--- src/rtl/cnn_pkg.sv ---
// Shared CNN datapath package.
// Provides the pixel type, the 4-entry pooling window type and the pooling
// controller state encoding used by pool_ctrl and pool_window.
package cnn_pkg;

    localparam int PIX_W = 16;

    typedef logic signed [PIX_W-1:0] pix_t;
    typedef pix_t win_t [0:3];

    typedef enum logic [2:0] {
        IDLE = 3'd0,
        RD   = 3'd1,
        CAP  = 3'd2,
        WR   = 3'd3,
        FIN  = 3'd4
    } pool_state_t;

endpackage

--- src/rtl/pool_window.sv ---
// Signed maximum of a 2x2 pooling window (purely combinational).
// Ports:
//   win     - four signed pixels of the window
//   max_val - largest of the four (two's complement compare)
module pool_window
    import cnn_pkg::*;
(
    input  win_t win,
    output pix_t max_val
);

    pix_t max_top;
    pix_t max_bot;

    always_comb begin
        max_top = (win[0] > win[1]) ? win[0] : win[1];
        max_bot = (win[2] > win[3]) ? win[2] : win[3];
        max_val = (max_top > max_bot) ? max_top : max_bot;
    end

endmodule

--- src/rtl/pool_ctrl.sv ---
// 2x2 / stride-2 pooling controller for one N x N signed feature map.
// Reads four pixels per window from a single-port image buffer (1-cycle read
// latency), reduces them, and writes one pooled word per window, row-major.
//
// Build option: define POOL_AVG_EN for average pooling (floor of sum/4);
// otherwise max pooling through pool_window. Timing is identical.
//
// Ports:
//   clk, rst_n        - clock (rising edge), asynchronous active-low reset
//   start             - one-cycle request, honoured only when idle
//   busy, done        - map in progress / one-cycle completion pulse
//   rd_en, rd_addr    - image buffer read strobe and row-major word address
//   rd_data           - image data, valid one cycle after rd_en
//   wr_en, wr_addr    - pooled buffer write strobe and row-major address
//   wr_data           - pooled value
module pool_ctrl
    import cnn_pkg::*;
#(
    parameter int N  = 28,
    parameter int DW = 16,
    parameter int AW = $clog2(N*N),
    parameter int OW = ((N*N/4) > 1) ? $clog2(N*N/4) : 1
) (
    input  logic          clk,
    input  logic          rst_n,
    input  logic          start,
    output logic          busy,
    output logic          done,
    output logic          rd_en,
    output logic [AW-1:0] rd_addr,
    input  logic [DW-1:0] rd_data,
    output logic          wr_en,
    output logic [OW-1:0] wr_addr,
    output logic [DW-1:0] wr_data
);

    localparam int CW = $clog2(N);

    localparam logic [2:0] ST_IDLE = IDLE;
    localparam logic [2:0] ST_RD   = RD;
    localparam logic [2:0] ST_CAP  = CAP;
    localparam logic [2:0] ST_WR   = WR;
    localparam logic [2:0] ST_FIN  = FIN;

    localparam logic [CW-1:0] LAST = CW'(N - 2);
    localparam logic [AW-1:0] N_A  = AW'(N);

    if ((N < 2) || ((N % 2) != 0)) begin : g_bad_n
        $error("pool_ctrl: N must be even and >= 2");
    end
    if (DW != PIX_W) begin : g_bad_dw
        $error("pool_ctrl: DW must equal PIX_W");
    end

    logic [2:0]    state_reg,   state_next;
    logic [1:0]    k_reg,       k_next;
    logic [CW-1:0] r_reg,       r_next;
    logic [CW-1:0] c_reg,       c_next;
    logic [OW-1:0] o_reg,       o_next;
    logic          busy_reg,    busy_next;
    logic          done_reg,    done_next;
    logic          rd_en_reg,   rd_en_next;
    logic [AW-1:0] rd_addr_reg, rd_addr_next;
    logic          wr_en_reg,   wr_en_next;
    logic [OW-1:0] wr_addr_reg, wr_addr_next;
    logic [DW-1:0] wr_data_reg, wr_data_next;

    // Window slots 0..2 are held in registers. The fourth pixel arrives on
    // rd_data during CAP and feeds the reducer directly, so the result can be
    // registered straight into wr_data for the WR cycle.
    win_t cap_win;
    pix_t pooled;

    genvar gi;
    for (gi = 0; gi < 3; gi++) begin : g_win
        pix_t q;
        always_ff @(posedge clk or negedge rst_n) begin
            if (!rst_n) begin
                q <= '0;
            end else if ((state_reg == ST_RD) && (k_reg == 2'(gi + 1))) begin
                q <= rd_data;
            end
        end
        assign cap_win[gi] = q;
    end
    assign cap_win[3] = rd_data;

`ifdef POOL_AVG_EN
    // 18-bit sum cannot overflow; arithmetic shift gives floor division.
    logic signed [DW+1:0] sum4;
    assign sum4 = {{2{cap_win[0][DW-1]}}, cap_win[0]} +
                  {{2{cap_win[1][DW-1]}}, cap_win[1]} +
                  {{2{cap_win[2][DW-1]}}, cap_win[2]} +
                  {{2{cap_win[3][DW-1]}}, cap_win[3]};
    assign pooled = pix_t'(sum4 >>> 2);
`else
    pool_window u_pool_window (
        .win     (cap_win),
        .max_val (pooled)
    );
`endif

    always_comb begin
        state_next   = state_reg;
        k_next       = k_reg;
        r_next       = r_reg;
        c_next       = c_reg;
        o_next       = o_reg;
        busy_next    = busy_reg;
        done_next    = 1'b0;
        wr_en_next   = 1'b0;
        wr_addr_next = wr_addr_reg;
        wr_data_next = wr_data_reg;

        case (state_reg)
            ST_IDLE: begin
                if (start) begin
                    state_next = ST_RD;
                    k_next     = '0;
                    r_next     = '0;
                    c_next     = '0;
                    o_next     = '0;
                    busy_next  = 1'b1;
                end
            end
            ST_RD: begin
                if (k_reg == 2'd3) begin
                    state_next = ST_CAP;
                end else begin
                    k_next = k_reg + 2'd1;
                end
            end
            ST_CAP: begin
                state_next   = ST_WR;
                wr_en_next   = 1'b1;
                wr_addr_next = o_reg;
                wr_data_next = pooled;
            end
            ST_WR: begin
                if ((r_reg == LAST) && (c_reg == LAST)) begin
                    state_next = ST_FIN;
                    done_next  = 1'b1;
                    busy_next  = 1'b0;
                end else begin
                    state_next = ST_RD;
                    k_next     = '0;
                    o_next     = o_reg + OW'(1);
                    if (c_reg == LAST) begin
                        c_next = '0;
                        r_next = r_reg + CW'(2);
                    end else begin
                        c_next = c_reg + CW'(2);
                    end
                end
            end
            ST_FIN: begin
                state_next = ST_IDLE;
            end
            default: begin
                state_next = ST_IDLE;
                busy_next  = 1'b0;
            end
        endcase

        // Read strobe/address are registered from the next-cycle counters so
        // they line up with the RD state they belong to.
        rd_en_next   = (state_next == ST_RD);
        rd_addr_next = rd_en_next ?
                       (AW'(r_next) * N_A + AW'(c_next) +
                        (k_next[1] ? N_A : '0) + AW'(k_next[0])) :
                       rd_addr_reg;
    end

    always_ff @(posedge clk or negedge rst_n) begin
        if (!rst_n) begin
            state_reg   <= ST_IDLE;
            k_reg       <= '0;
            r_reg       <= '0;
            c_reg       <= '0;
            o_reg       <= '0;
            busy_reg    <= 1'b0;
            done_reg    <= 1'b0;
            rd_en_reg   <= 1'b0;
            rd_addr_reg <= '0;
            wr_en_reg   <= 1'b0;
            wr_addr_reg <= '0;
            wr_data_reg <= '0;
        end else begin
            state_reg   <= state_next;
            k_reg       <= k_next;
            r_reg       <= r_next;
            c_reg       <= c_next;
            o_reg       <= o_next;
            busy_reg    <= busy_next;
            done_reg    <= done_next;
            rd_en_reg   <= rd_en_next;
            rd_addr_reg <= rd_addr_next;
            wr_en_reg   <= wr_en_next;
            wr_addr_reg <= wr_addr_next;
            wr_data_reg <= wr_data_next;
        end
    end

    assign busy    = busy_reg;
    assign done    = done_reg;
    assign rd_en   = rd_en_reg;
    assign rd_addr = rd_addr_reg;
    assign wr_en   = wr_en_reg;
    assign wr_addr = wr_addr_reg;
    assign wr_data = wr_data_reg;

endmodule

--- config.mk ---
export PLATFORM = ihp-sg13g2
export DESIGN_NAME = pool_ctrl
export DESIGN_NICKNAME = d
export VERILOG_FILES = /design/src/rtl/cnn_pkg.sv /design/src/rtl/pool_window.sv /design/src/rtl/pool_ctrl.sv
export SDC_FILE = /design/constraint.sdc
export NUM_CORES = 1
export LEC_CHECK = 0
export BUFFER_PORTS_ARGS = -buffer_cell sg13g2_buf_2
export CORE_ASPECT_RATIO = 0.6
export CORE_MARGIN = 35
export CORE_UTILIZATION = 38
export CTS_CLUSTER_DIAMETER = 100
export DETAILED_ROUTE_END_ITERATION = 7
export GPL_TIMING_DRIVEN = 0
export PLACE_DENSITY = 0.53
export SYNTH_ARGS = -nofsm -noshare
export SYNTH_HDL_FRONTEND = slang
export SYNTH_HIERARCHICAL = 1
export SYNTH_SLANG_ARGS = --single-unit
--- constraint.sdc ---
create_clock -name clk -period 6.1 [get_ports clk]
set_input_delay 1.22 -clock clk [delete_from_list [all_inputs] [get_ports clk]]
set_output_delay 1.22 -clock clk [all_outputs]
set_load 0.05 [all_outputs]
--- ihp-sg13g2_excerpts/config.mk ---
# Some lines of ihp-sg13g2/config.mk
# A value set with ?= is a default, which the design's own settings replace.
export DONT_USE_CELLS += \
sg13g2_lgcp_1 \
sg13g2_sighold \
sg13g2_slgcp_1 \
sg13g2_dfrbp_2
export CORE_MARGIN ?= 17.5
export PLACE_DENSITY ?= 0.65
export MIN_ROUTING_LAYER    ?= Metal2
export MAX_ROUTING_LAYER    ?= Metal5
--- ihp-sg13g2_excerpts/tech.lef ---
# Some lines of ihp-sg13g2/lef/sg13g2_tech.lef
LAYER Metal2
  TYPE ROUTING ;
  DIRECTION VERTICAL ;
  PITCH 0.48 ;
  WIDTH 0.20 ;
END Metal2
LAYER Metal3
  TYPE ROUTING ;
  DIRECTION HORIZONTAL ;
  PITCH 0.42 ;
  WIDTH 0.20 ;
END Metal3
LAYER Metal4
  TYPE ROUTING ;
  DIRECTION VERTICAL ;
  PITCH 0.48 ;
  WIDTH 0.20 ;
END Metal4
LAYER Metal5
  TYPE ROUTING ;
  DIRECTION HORIZONTAL ;
  PITCH 0.42 ;
  WIDTH 0.20 ;
END Metal5
# Some lines of ihp-sg13g2/lef/sg13g2_stdcell.lef
SITE CoreSite
  CLASS CORE ;
  SIZE 0.48 BY 3.78 ;
END CoreSite
--- ihp-sg13g2_excerpts/setRC.tcl ---
# Some lines of ihp-sg13g2/setRC.tcl
# Resistance in kohm and capacitance in pF, per um of wire. Final timing uses extracted values instead.
set_layer_rc -layer Metal2 -resistance 2.53519E-03 -capacitance 1.69121E-04
set_layer_rc -layer Metal3 -resistance 1.54329E-03 -capacitance 1.82832E-04
set_layer_rc -layer Metal4 -resistance 6.31424E-04 -capacitance 1.66454E-04
set_layer_rc -layer Metal5 -resistance 6.84051E-04 -capacitance 8.57431E-05
set_wire_rc -signal -resistance 2.07259E-03 -capacitance 1.73072E-04
set_wire_rc -clock -resistance 2.48603E-03 -capacitance 1.44812E-04
--- ihp-sg13g2_excerpts/cells.lib ---
/* An excerpt, not the whole library; the values are those that the flow read. Cells: for some kinds
   of gate, the type with the most instances after synthesis. Some cells of the worst setup path
   after synthesis are included. Some of that path's arcs have their delay table, in full. Of an
   arc's conditions, only those that set its delay on the path are kept. Other cells, attributes and
   tables are omitted. */
/* ihp-sg13g2/lib/sg13g2_stdcell_typ_1p20V_25C.lib */
library (sg13g2_stdcell_typ_1p20V_25C) {
  delay_model : table_lookup;
  capacitive_load_unit (1,pf);
  leakage_power_unit : "1pW";
  time_unit : "1ns";
  voltage_unit : "1V";
  nom_temperature : 25;
  nom_voltage : 1.2;
  operating_conditions (sg13g2_stdcell_typ_1p20V_25C) {
    process : 1;
    temperature : 25;
    voltage : 1.2;
  }
  lu_table_template (TIMING_DELAY_7x7ds1) {
    variable_1 : input_net_transition;
    variable_2 : total_output_net_capacitance;
  }
  cell (sg13g2_buf_16) {
    area : 45.36;
    pin (X) {
      direction : "output";
      function : "A";
      timing () {
        related_pin : "A";
        timing_sense : positive_unate;
        timing_type : combinational;
        cell_rise (TIMING_DELAY_7x7ds1) {
          index_1 ("0.0186, 0.0966, 0.174, 0.3294, 0.6408, 1.263, 2.5074");
          index_2 ("0.001, 0.3744, 0.624, 1.0368, 1.728, 2.88, 4.8");
          values ( \
            "0.0559696, 0.129942, 0.174003, 0.246122, 0.366899, 0.567565, 0.901839", \
            "0.09361, 0.168776, 0.212744, 0.284899, 0.405533, 0.606663, 0.940961", \
            "0.118026, 0.195208, 0.238981, 0.311206, 0.431669, 0.632459, 0.966917", \
            "0.153532, 0.234971, 0.278392, 0.350112, 0.470125, 0.670778, 1.00496", \
            "0.20233, 0.294003, 0.336776, 0.408536, 0.527923, 0.72739, 1.06152", \
            "0.267844, 0.375442, 0.419163, 0.490642, 0.60992, 0.808407, 1.14129", \
            "0.357741, 0.487835, 0.534002, 0.609052, 0.728364, 0.926306, 1.25873" \
          );
        }
      }
    }
    pin (A) {
      direction : "input";
      capacitance : 0.0170499;
      rise_capacitance : 0.0173358;
      fall_capacitance : 0.016764;
    }
  }
  cell (sg13g2_dfrbpq_1) {
    area : 48.9888;
    cell_leakage_power : 510.516;
    pin (Q) {
      direction : "output";
      function : "IQ";
    }
    pin (CLK) {
      direction : "input";
      capacitance : 0.00276968;
      rise_capacitance : 0.00296935;
      fall_capacitance : 0.00253673;
    }
    pin (D) {
      direction : "input";
      capacitance : 0.00141962;
      rise_capacitance : 0.00140953;
      fall_capacitance : 0.00142972;
    }
    pin (RESET_B) {
      direction : "input";
      capacitance : 0.00508666;
      rise_capacitance : 0.00509659;
      fall_capacitance : 0.00507838;
    }
    ff (IQ,IQN) {
      clear : "RESET_B'";
      clocked_on : "CLK";
      next_state : "D";
    }
  }
  cell (sg13g2_mux2_1) {
    area : 18.144;
    cell_leakage_power : 246.339;
    pin (X) {
      direction : "output";
      function : "(!S*A0)+(S*A1)";
    }
    pin (A0) {
      direction : "input";
      capacitance : 0.00278055;
      rise_capacitance : 0.00282301;
      fall_capacitance : 0.00273808;
    }
    pin (A1) {
      direction : "input";
      capacitance : 0.00288461;
      rise_capacitance : 0.0029269;
      fall_capacitance : 0.00284232;
    }
    pin (S) {
      direction : "input";
      capacitance : 0.00505031;
      rise_capacitance : 0.00509659;
      fall_capacitance : 0.00500403;
    }
  }
  cell (sg13g2_o21ai_1) {
    area : 9.072;
    cell_leakage_power : 126.64;
    pin (Y) {
      direction : "output";
      function : "!((A1+A2)*B1)";
      timing () {
        related_pin : "B1";
        timing_sense : negative_unate;
        timing_type : combinational;
        when : "(!A1 * A2)";
        cell_rise (TIMING_DELAY_7x7ds1) {
          index_1 ("0.0186, 0.0966, 0.174, 0.3294, 0.6408, 1.263, 2.5074");
          index_2 ("0.001, 0.0234, 0.039, 0.0648, 0.108, 0.18, 0.3");
          values ( \
            "0.0262113, 0.103863, 0.156151, 0.242507, 0.386914, 0.627693, 1.0289", \
            "0.049992, 0.147256, 0.200681, 0.287231, 0.43188, 0.672791, 1.0747", \
            "0.0625123, 0.18345, 0.241251, 0.329751, 0.474512, 0.715363, 1.11694", \
            "0.0802571, 0.241576, 0.311932, 0.411152, 0.56194, 0.803997, 1.20556", \
            "0.103777, 0.328262, 0.421662, 0.547293, 0.722422, 0.979961, 1.38616", \
            "0.13537, 0.446501, 0.576663, 0.744918, 0.972709, 1.28196, 1.72688", \
            "0.176977, 0.604649, 0.788552, 1.02673, 1.33513, 1.7471, 2.29607" \
          );
        }
      }
    }
    pin (A1) {
      direction : "input";
      capacitance : 0.00337155;
      rise_capacitance : 0.00346418;
      fall_capacitance : 0.00327892;
    }
    pin (A2) {
      direction : "input";
      capacitance : 0.0033406;
      rise_capacitance : 0.00352754;
      fall_capacitance : 0.00315366;
    }
    pin (B1) {
      direction : "input";
      capacitance : 0.00320963;
      rise_capacitance : 0.00329962;
      fall_capacitance : 0.00311964;
    }
  }
  cell (sg13g2_or4_1) {
    area : 14.5152;
    pin (X) {
      direction : "output";
      function : "(A+B+C+D)";
      timing () {
        related_pin : "B";
        timing_sense : positive_unate;
        timing_type : combinational;
        cell_fall (TIMING_DELAY_7x7ds1) {
          index_1 ("0.0186, 0.0966, 0.174, 0.3294, 0.6408, 1.263, 2.5074");
          index_2 ("0.001, 0.0234, 0.039, 0.0648, 0.108, 0.18, 0.3");
          values ( \
            "0.181325, 0.268258, 0.309495, 0.371542, 0.469797, 0.630878, 0.897487", \
            "0.207851, 0.294941, 0.336359, 0.39829, 0.496781, 0.65741, 0.924235", \
            "0.227657, 0.315357, 0.35701, 0.419156, 0.517663, 0.678368, 0.945088", \
            "0.258387, 0.349032, 0.391333, 0.45422, 0.553224, 0.714335, 0.981001", \
            "0.302247, 0.398725, 0.442148, 0.507058, 0.606433, 0.768389, 1.03559", \
            "0.357029, 0.466293, 0.512459, 0.57855, 0.680087, 0.842298, 1.10993", \
            "0.432133, 0.563084, 0.615348, 0.686853, 0.790873, 0.955316, 1.22272" \
          );
        }
      }
    }
    pin (A) {
      direction : "input";
      capacitance : 0.00258785;
      rise_capacitance : 0.00260102;
      fall_capacitance : 0.00257468;
    }
    pin (B) {
      direction : "input";
      capacitance : 0.00249715;
      rise_capacitance : 0.00253225;
      fall_capacitance : 0.00246206;
    }
    pin (C) {
      direction : "input";
      capacitance : 0.00246439;
      rise_capacitance : 0.00251537;
      fall_capacitance : 0.00241342;
    }
    pin (D) {
      direction : "input";
      capacitance : 0.00238229;
      rise_capacitance : 0.00248657;
      fall_capacitance : 0.00227801;
    }
  }
}
# == Cells and area after synthesis, for the excerpt's cell types ==
# synth_cell_usage
lib_cell,n,area_um2
mux2_1,118,2141.0
dfrbpq_1,108,5290.8
o21ai_1,54,489.9
or4_1,3,43.5
buf_16,1,45.4
types not in the excerpt (33),440,4330.5
total,724,12341.1

# == Worst setup path after synthesis, arc by arc ==
# No wires, ideal clock.
# synth_launch
path_kind,in2reg
input_arrival_ns,1.2200
# synth_path_arcs
lib_cell,pins,edges,in_slew_ns,load_pF,arc_delay_ns
xnor2_1,B -> Y,rise -> rise,0.0000,0.0031,0.0666
nand4_1,B -> Y,rise -> fall,0.0602,0.0055,0.1216
or4_1,B -> X,fall -> fall,0.1036,0.0089,0.2404
o21ai_1,A1 -> Y,fall -> rise,0.0610,0.0028,0.0951
a21o_2,B1 -> X,rise -> rise,0.0785,0.0147,0.1062
nand2_2,B -> Y,rise -> fall,0.0483,0.0254,0.0984
a221oi_1,B1 -> Y,fall -> rise,0.0937,0.0150,0.2486
xnor2_1,A -> Y,rise -> rise,0.2542,0.0026,0.1458
and4_1,D -> X,rise -> rise,0.0776,0.0056,0.1780
and4_1,B -> X,rise -> rise,0.0493,0.0030,0.1466
a21oi_1,A1 -> Y,rise -> fall,0.0406,0.0031,0.0570
o21ai_1,B1 -> Y,fall -> rise,0.0428,0.0039,0.0443
buf_4,A -> X,rise -> rise,0.0784,0.0428,0.1374
buf_16,A -> X,rise -> rise,0.0605,0.0510,0.0862
mux2_1,S -> X,rise -> fall,0.0284,0.0028,0.1482
mux2_1,A1 -> X,fall -> fall,0.0383,0.0014,0.1064
# synth_path_end
t_arrival_ns,3.2468
t_required_ns,5.9766
slack_ns,2.7298

==> impl_results.md <==
* Max reg flops at 48
* WP data arrival at 4.25 ns
* Die ar. at 63400 um^2
* Max-cap violations at 0
* Total power at 1.87 mW
* Routed wire per std cell at 33.8 um
* CORE AREA at 31600 um^2
* Fin crit period at 4.07 ns
* Post-CTS Setup Inserts at 0
* Iter 0 DRT Violations at 269
* Vias at 5539
* Netlist cell types at 38
* Die Y at 210 um
* Critical path type: input pin to flop
* Nets at 853
* Pins over their fanout limit at 1
* Clock share of power at 33.1%
* Net Count, Synth at 743
* First-pass GRT wire length at 42400 um
* Max clock buf depth at 2
* Worst hold path class: flop to flop
* Pre-antenna DRT Iters at 4
* Cell leakage power at 1190 nW
* Max stage delay cell, worst path: nor3_2
* Vias in the first global route at 5878
* Chip width at 303 um
* Max Fclk at 246 MHz
* Tap cell count at 0
* Nature of the critical path startpoint: input pin
* Crit end category: flop
* Combinational share of power at 13.5%
* GRT Total Usage at 5.77%
* Area grow syn2layout at 12.4%
* Post-synthesis sequential area ratio at 42.9%
* Placer Congestion at 0.492
* Clk slew on worst S/H paths at 0.03 ns
* Setup TNS at 0 ns
* CTS tree: built
* Clk sinks at 108
* Final hold slack at 0.286 ns
* Max_slew headroom at 82.9%
* Crit Path Max Fanout at 8
* Drc violations at 0
* Least-Margin Pin Slew at 0.428 ns
* Cell Count, Final, Fillers Out at 836
* Flop pwr share at 53.4%
* PD cells at 135 nW/um^2
* Final Skew at 0.00642 ns
* Setup WS post-layout at 2.03 ns
* Switching share of total power at 20.6%
* Data required, critical path at 6.28 ns
* Clock root buffer master: buf_8
* Main synth FF type: dfrbpq_1
* Cell-by-cell listing of the critical path: buf_2 > xnor2_1 > nand4_1 > nor3_2 > o21ai_1 > a21o_2 > and2_1 > buf_4 > buf_1 > mux2_1 > xnor2_1 > and4_1 > and4_1 > a21oi_1 > o21ai_1 > buf_4 > buf_16 > buf_1 > mux2_1 > mux2_1
* Post-Synthesis Cells at 724
* RSZ-0062 raised after global routing: no
* Yosys warns at 4
* Max incr delay on CP at 0.32 ns
* Post-placement cell count at 815
* Most frequent CP cell: mux2_1
* Final setup vio count at 0
* Detail Route Antenna Nets at 0
* Largest net degree at the start of global routing at 17
* #FFs+latches synth at 108
* Setup WS pre-CTS at 1.72 ns
* Switching pwr at 384 uW
* Status: finished with violations
* Final wirelength at 28200 um
* Syn Std Cell Area at 12300 um^2
* Max VDD drop at 1.28 mV
* Starting Density at 39.0%
* Port Buffer Count at 56
* Layout cell share with drive strength beyond 1 at 12.1%
* Cts hold-fix bufs at 0
* Detailed Place HPWL at 22500 um
* Mean area per synthesized cell at 17.0 um^2
* Slew Limit Fails at 0
* CTS Buf Count at 17
* Antenna cells at 0
* H-tree depth at 4
* Row cnt at 36
* Skew-Pair Late Insertion Delay at 0.30 ns
* Global route overflow at 0
* Violated checks: max-fanout violations
* Cts repair resizes at 0
* Top-level port count at 57
* Pint at 1.48 mW
* Vias per inst at 6.63
* Antenna violations before repair at 0
* Period utilization at 66.7%
* Endpoints failing hold at 0
==> cell usage after synthesis (3+ instances only) <==
cell      instances  area (um^2)
buf_2             5         45.4
nor2_1           45          327
a221oi_1         19          276
nor2b_1          20          181
xor2_1           18          261
buf_8             4         94.3
nand2_1          40          290
and2_1           11         99.8
buf_4             5         72.6
xnor2_1          29          421
o21ai_1          54          490
nor4_1            6         65.3
nand3_1          11         99.8
nand4_1          13          142
and3_1            4         50.8
nand2_2           4         43.5
nand2b_1         41          372
nor3_1           13          118
or4_1             3         43.5
and4_1            6         87.1
a21o_1           14          178
mux2_1          118         2140
a21oi_1          32          290
or2_1            11         99.8
nand3b_1          5         63.5
buf_1            16          116
inv_1            45          245
dfrbpq_1        108         5290
a22oi_1          12          130
==> critical path, delay by kind of cell <==
family | cells | cell delay (ns)
compound gates | 4 | 0.39
xor+xnor | 2 | 0.23
buf+inv | 6 | 0.85
mux | 3 | 0.57
simple gates | 5 | 0.99
==> worst paths after layout <==
kind	start	endpoint	slack, ns	cells past startpoint
worst max-delay path	rd_data[14]	wr_data[9]$_DFFE_PN0P_	2.03	20
worst min-delay path	rd_addr[6]$_DFFE_PN0P_	rd_addr[6]$_DFFE_PN0P_	0.29	2
worst min register to register	rd_addr[6]$_DFFE_PN0P_	rd_addr[6]$_DFFE_PN0P_	0.29	2
min in group asynchronous	rst_n	g_win[0].q[4]$_DFFE_PN0P_	1.32	2
worst max register to register	g_win[0].q[11]$_DFFE_PN0P_	wr_data[9]$_DFFE_PN0P_	2.79	19
max in group asynchronous	rst_n	wr_data[7]$_DFFE_PN0P_	3.99	5
==> through the flow <==
stage               utilization [%]  instance area [um^2]
floorplan                         -                 12300
global placement               40.6                 12800
detailed placement             41.4                 13100
CTS                            43.9                 13900
global route                   43.9                 13900
finish                         43.9                 13900
==> layer usage <==
layer / vias to the layer above / GRT usage, % / routed length (um)
Metal1: 2843 / - / -
Metal2: 2628 / 11.8 / 12800
Metal3: 68 / 11.3 / 15100
Metal4: 0 / 0 / 281
Metal5: - / 0 / 0
==> cell families (layout without fill, tap and decap cells) <==
| logic type | count (synthesis) | count (layout) | share of synthesized area (%) |
|---|---|---|---|
| simple gates | 240 | 240 | 17.7 |
| flops | 108 | 108 | 42.9 |
| buf+inv | 77 | 189 | 5.16 |
| compound gates | 134 | 134 | 11.4 |
| xor+xnor | 47 | 47 | 5.53 |
| mux | 118 | 118 | 17.3 |
==> power groups by stage <==
stage	registers (mW)	logic (mW)	clock network, mW
final	0.997	0.253	0.617
after global routing	1.00	0.271	0.652
after CTS	0.998	0.254	0.628
after detailed placement	1.01	0.252	0
after global placement	1.01	0.244	0
after floorplan	1.04	0.137	0
==> layout by cell type (no fill, tap or decap), types with 14 or more instances in the layout <==
master,n
mux2_1,118
dfrbpq_1,108
buf_2,61
o21ai_1,54
buf_1,51
inv_1,49
nor2_1,45
nand2b_1,41
nand2_1,40
a21oi_1,32
xnor2_1,29
nor2b_1,20
a221oi_1,19
xor2_1,18
buf_16,17
a21o_1,14
==> area by class of cell <==
class	instances	area [um^2]
repair buffers	91	762
inverters	46	263
plain buffers	31	374
fillers	1890	17700
flip-flops and latches	108	5290
multi-input cells	539	6410
clock buffers	17	749
clock inverters	4	21.8
Power figures use the tool's default switching activity.
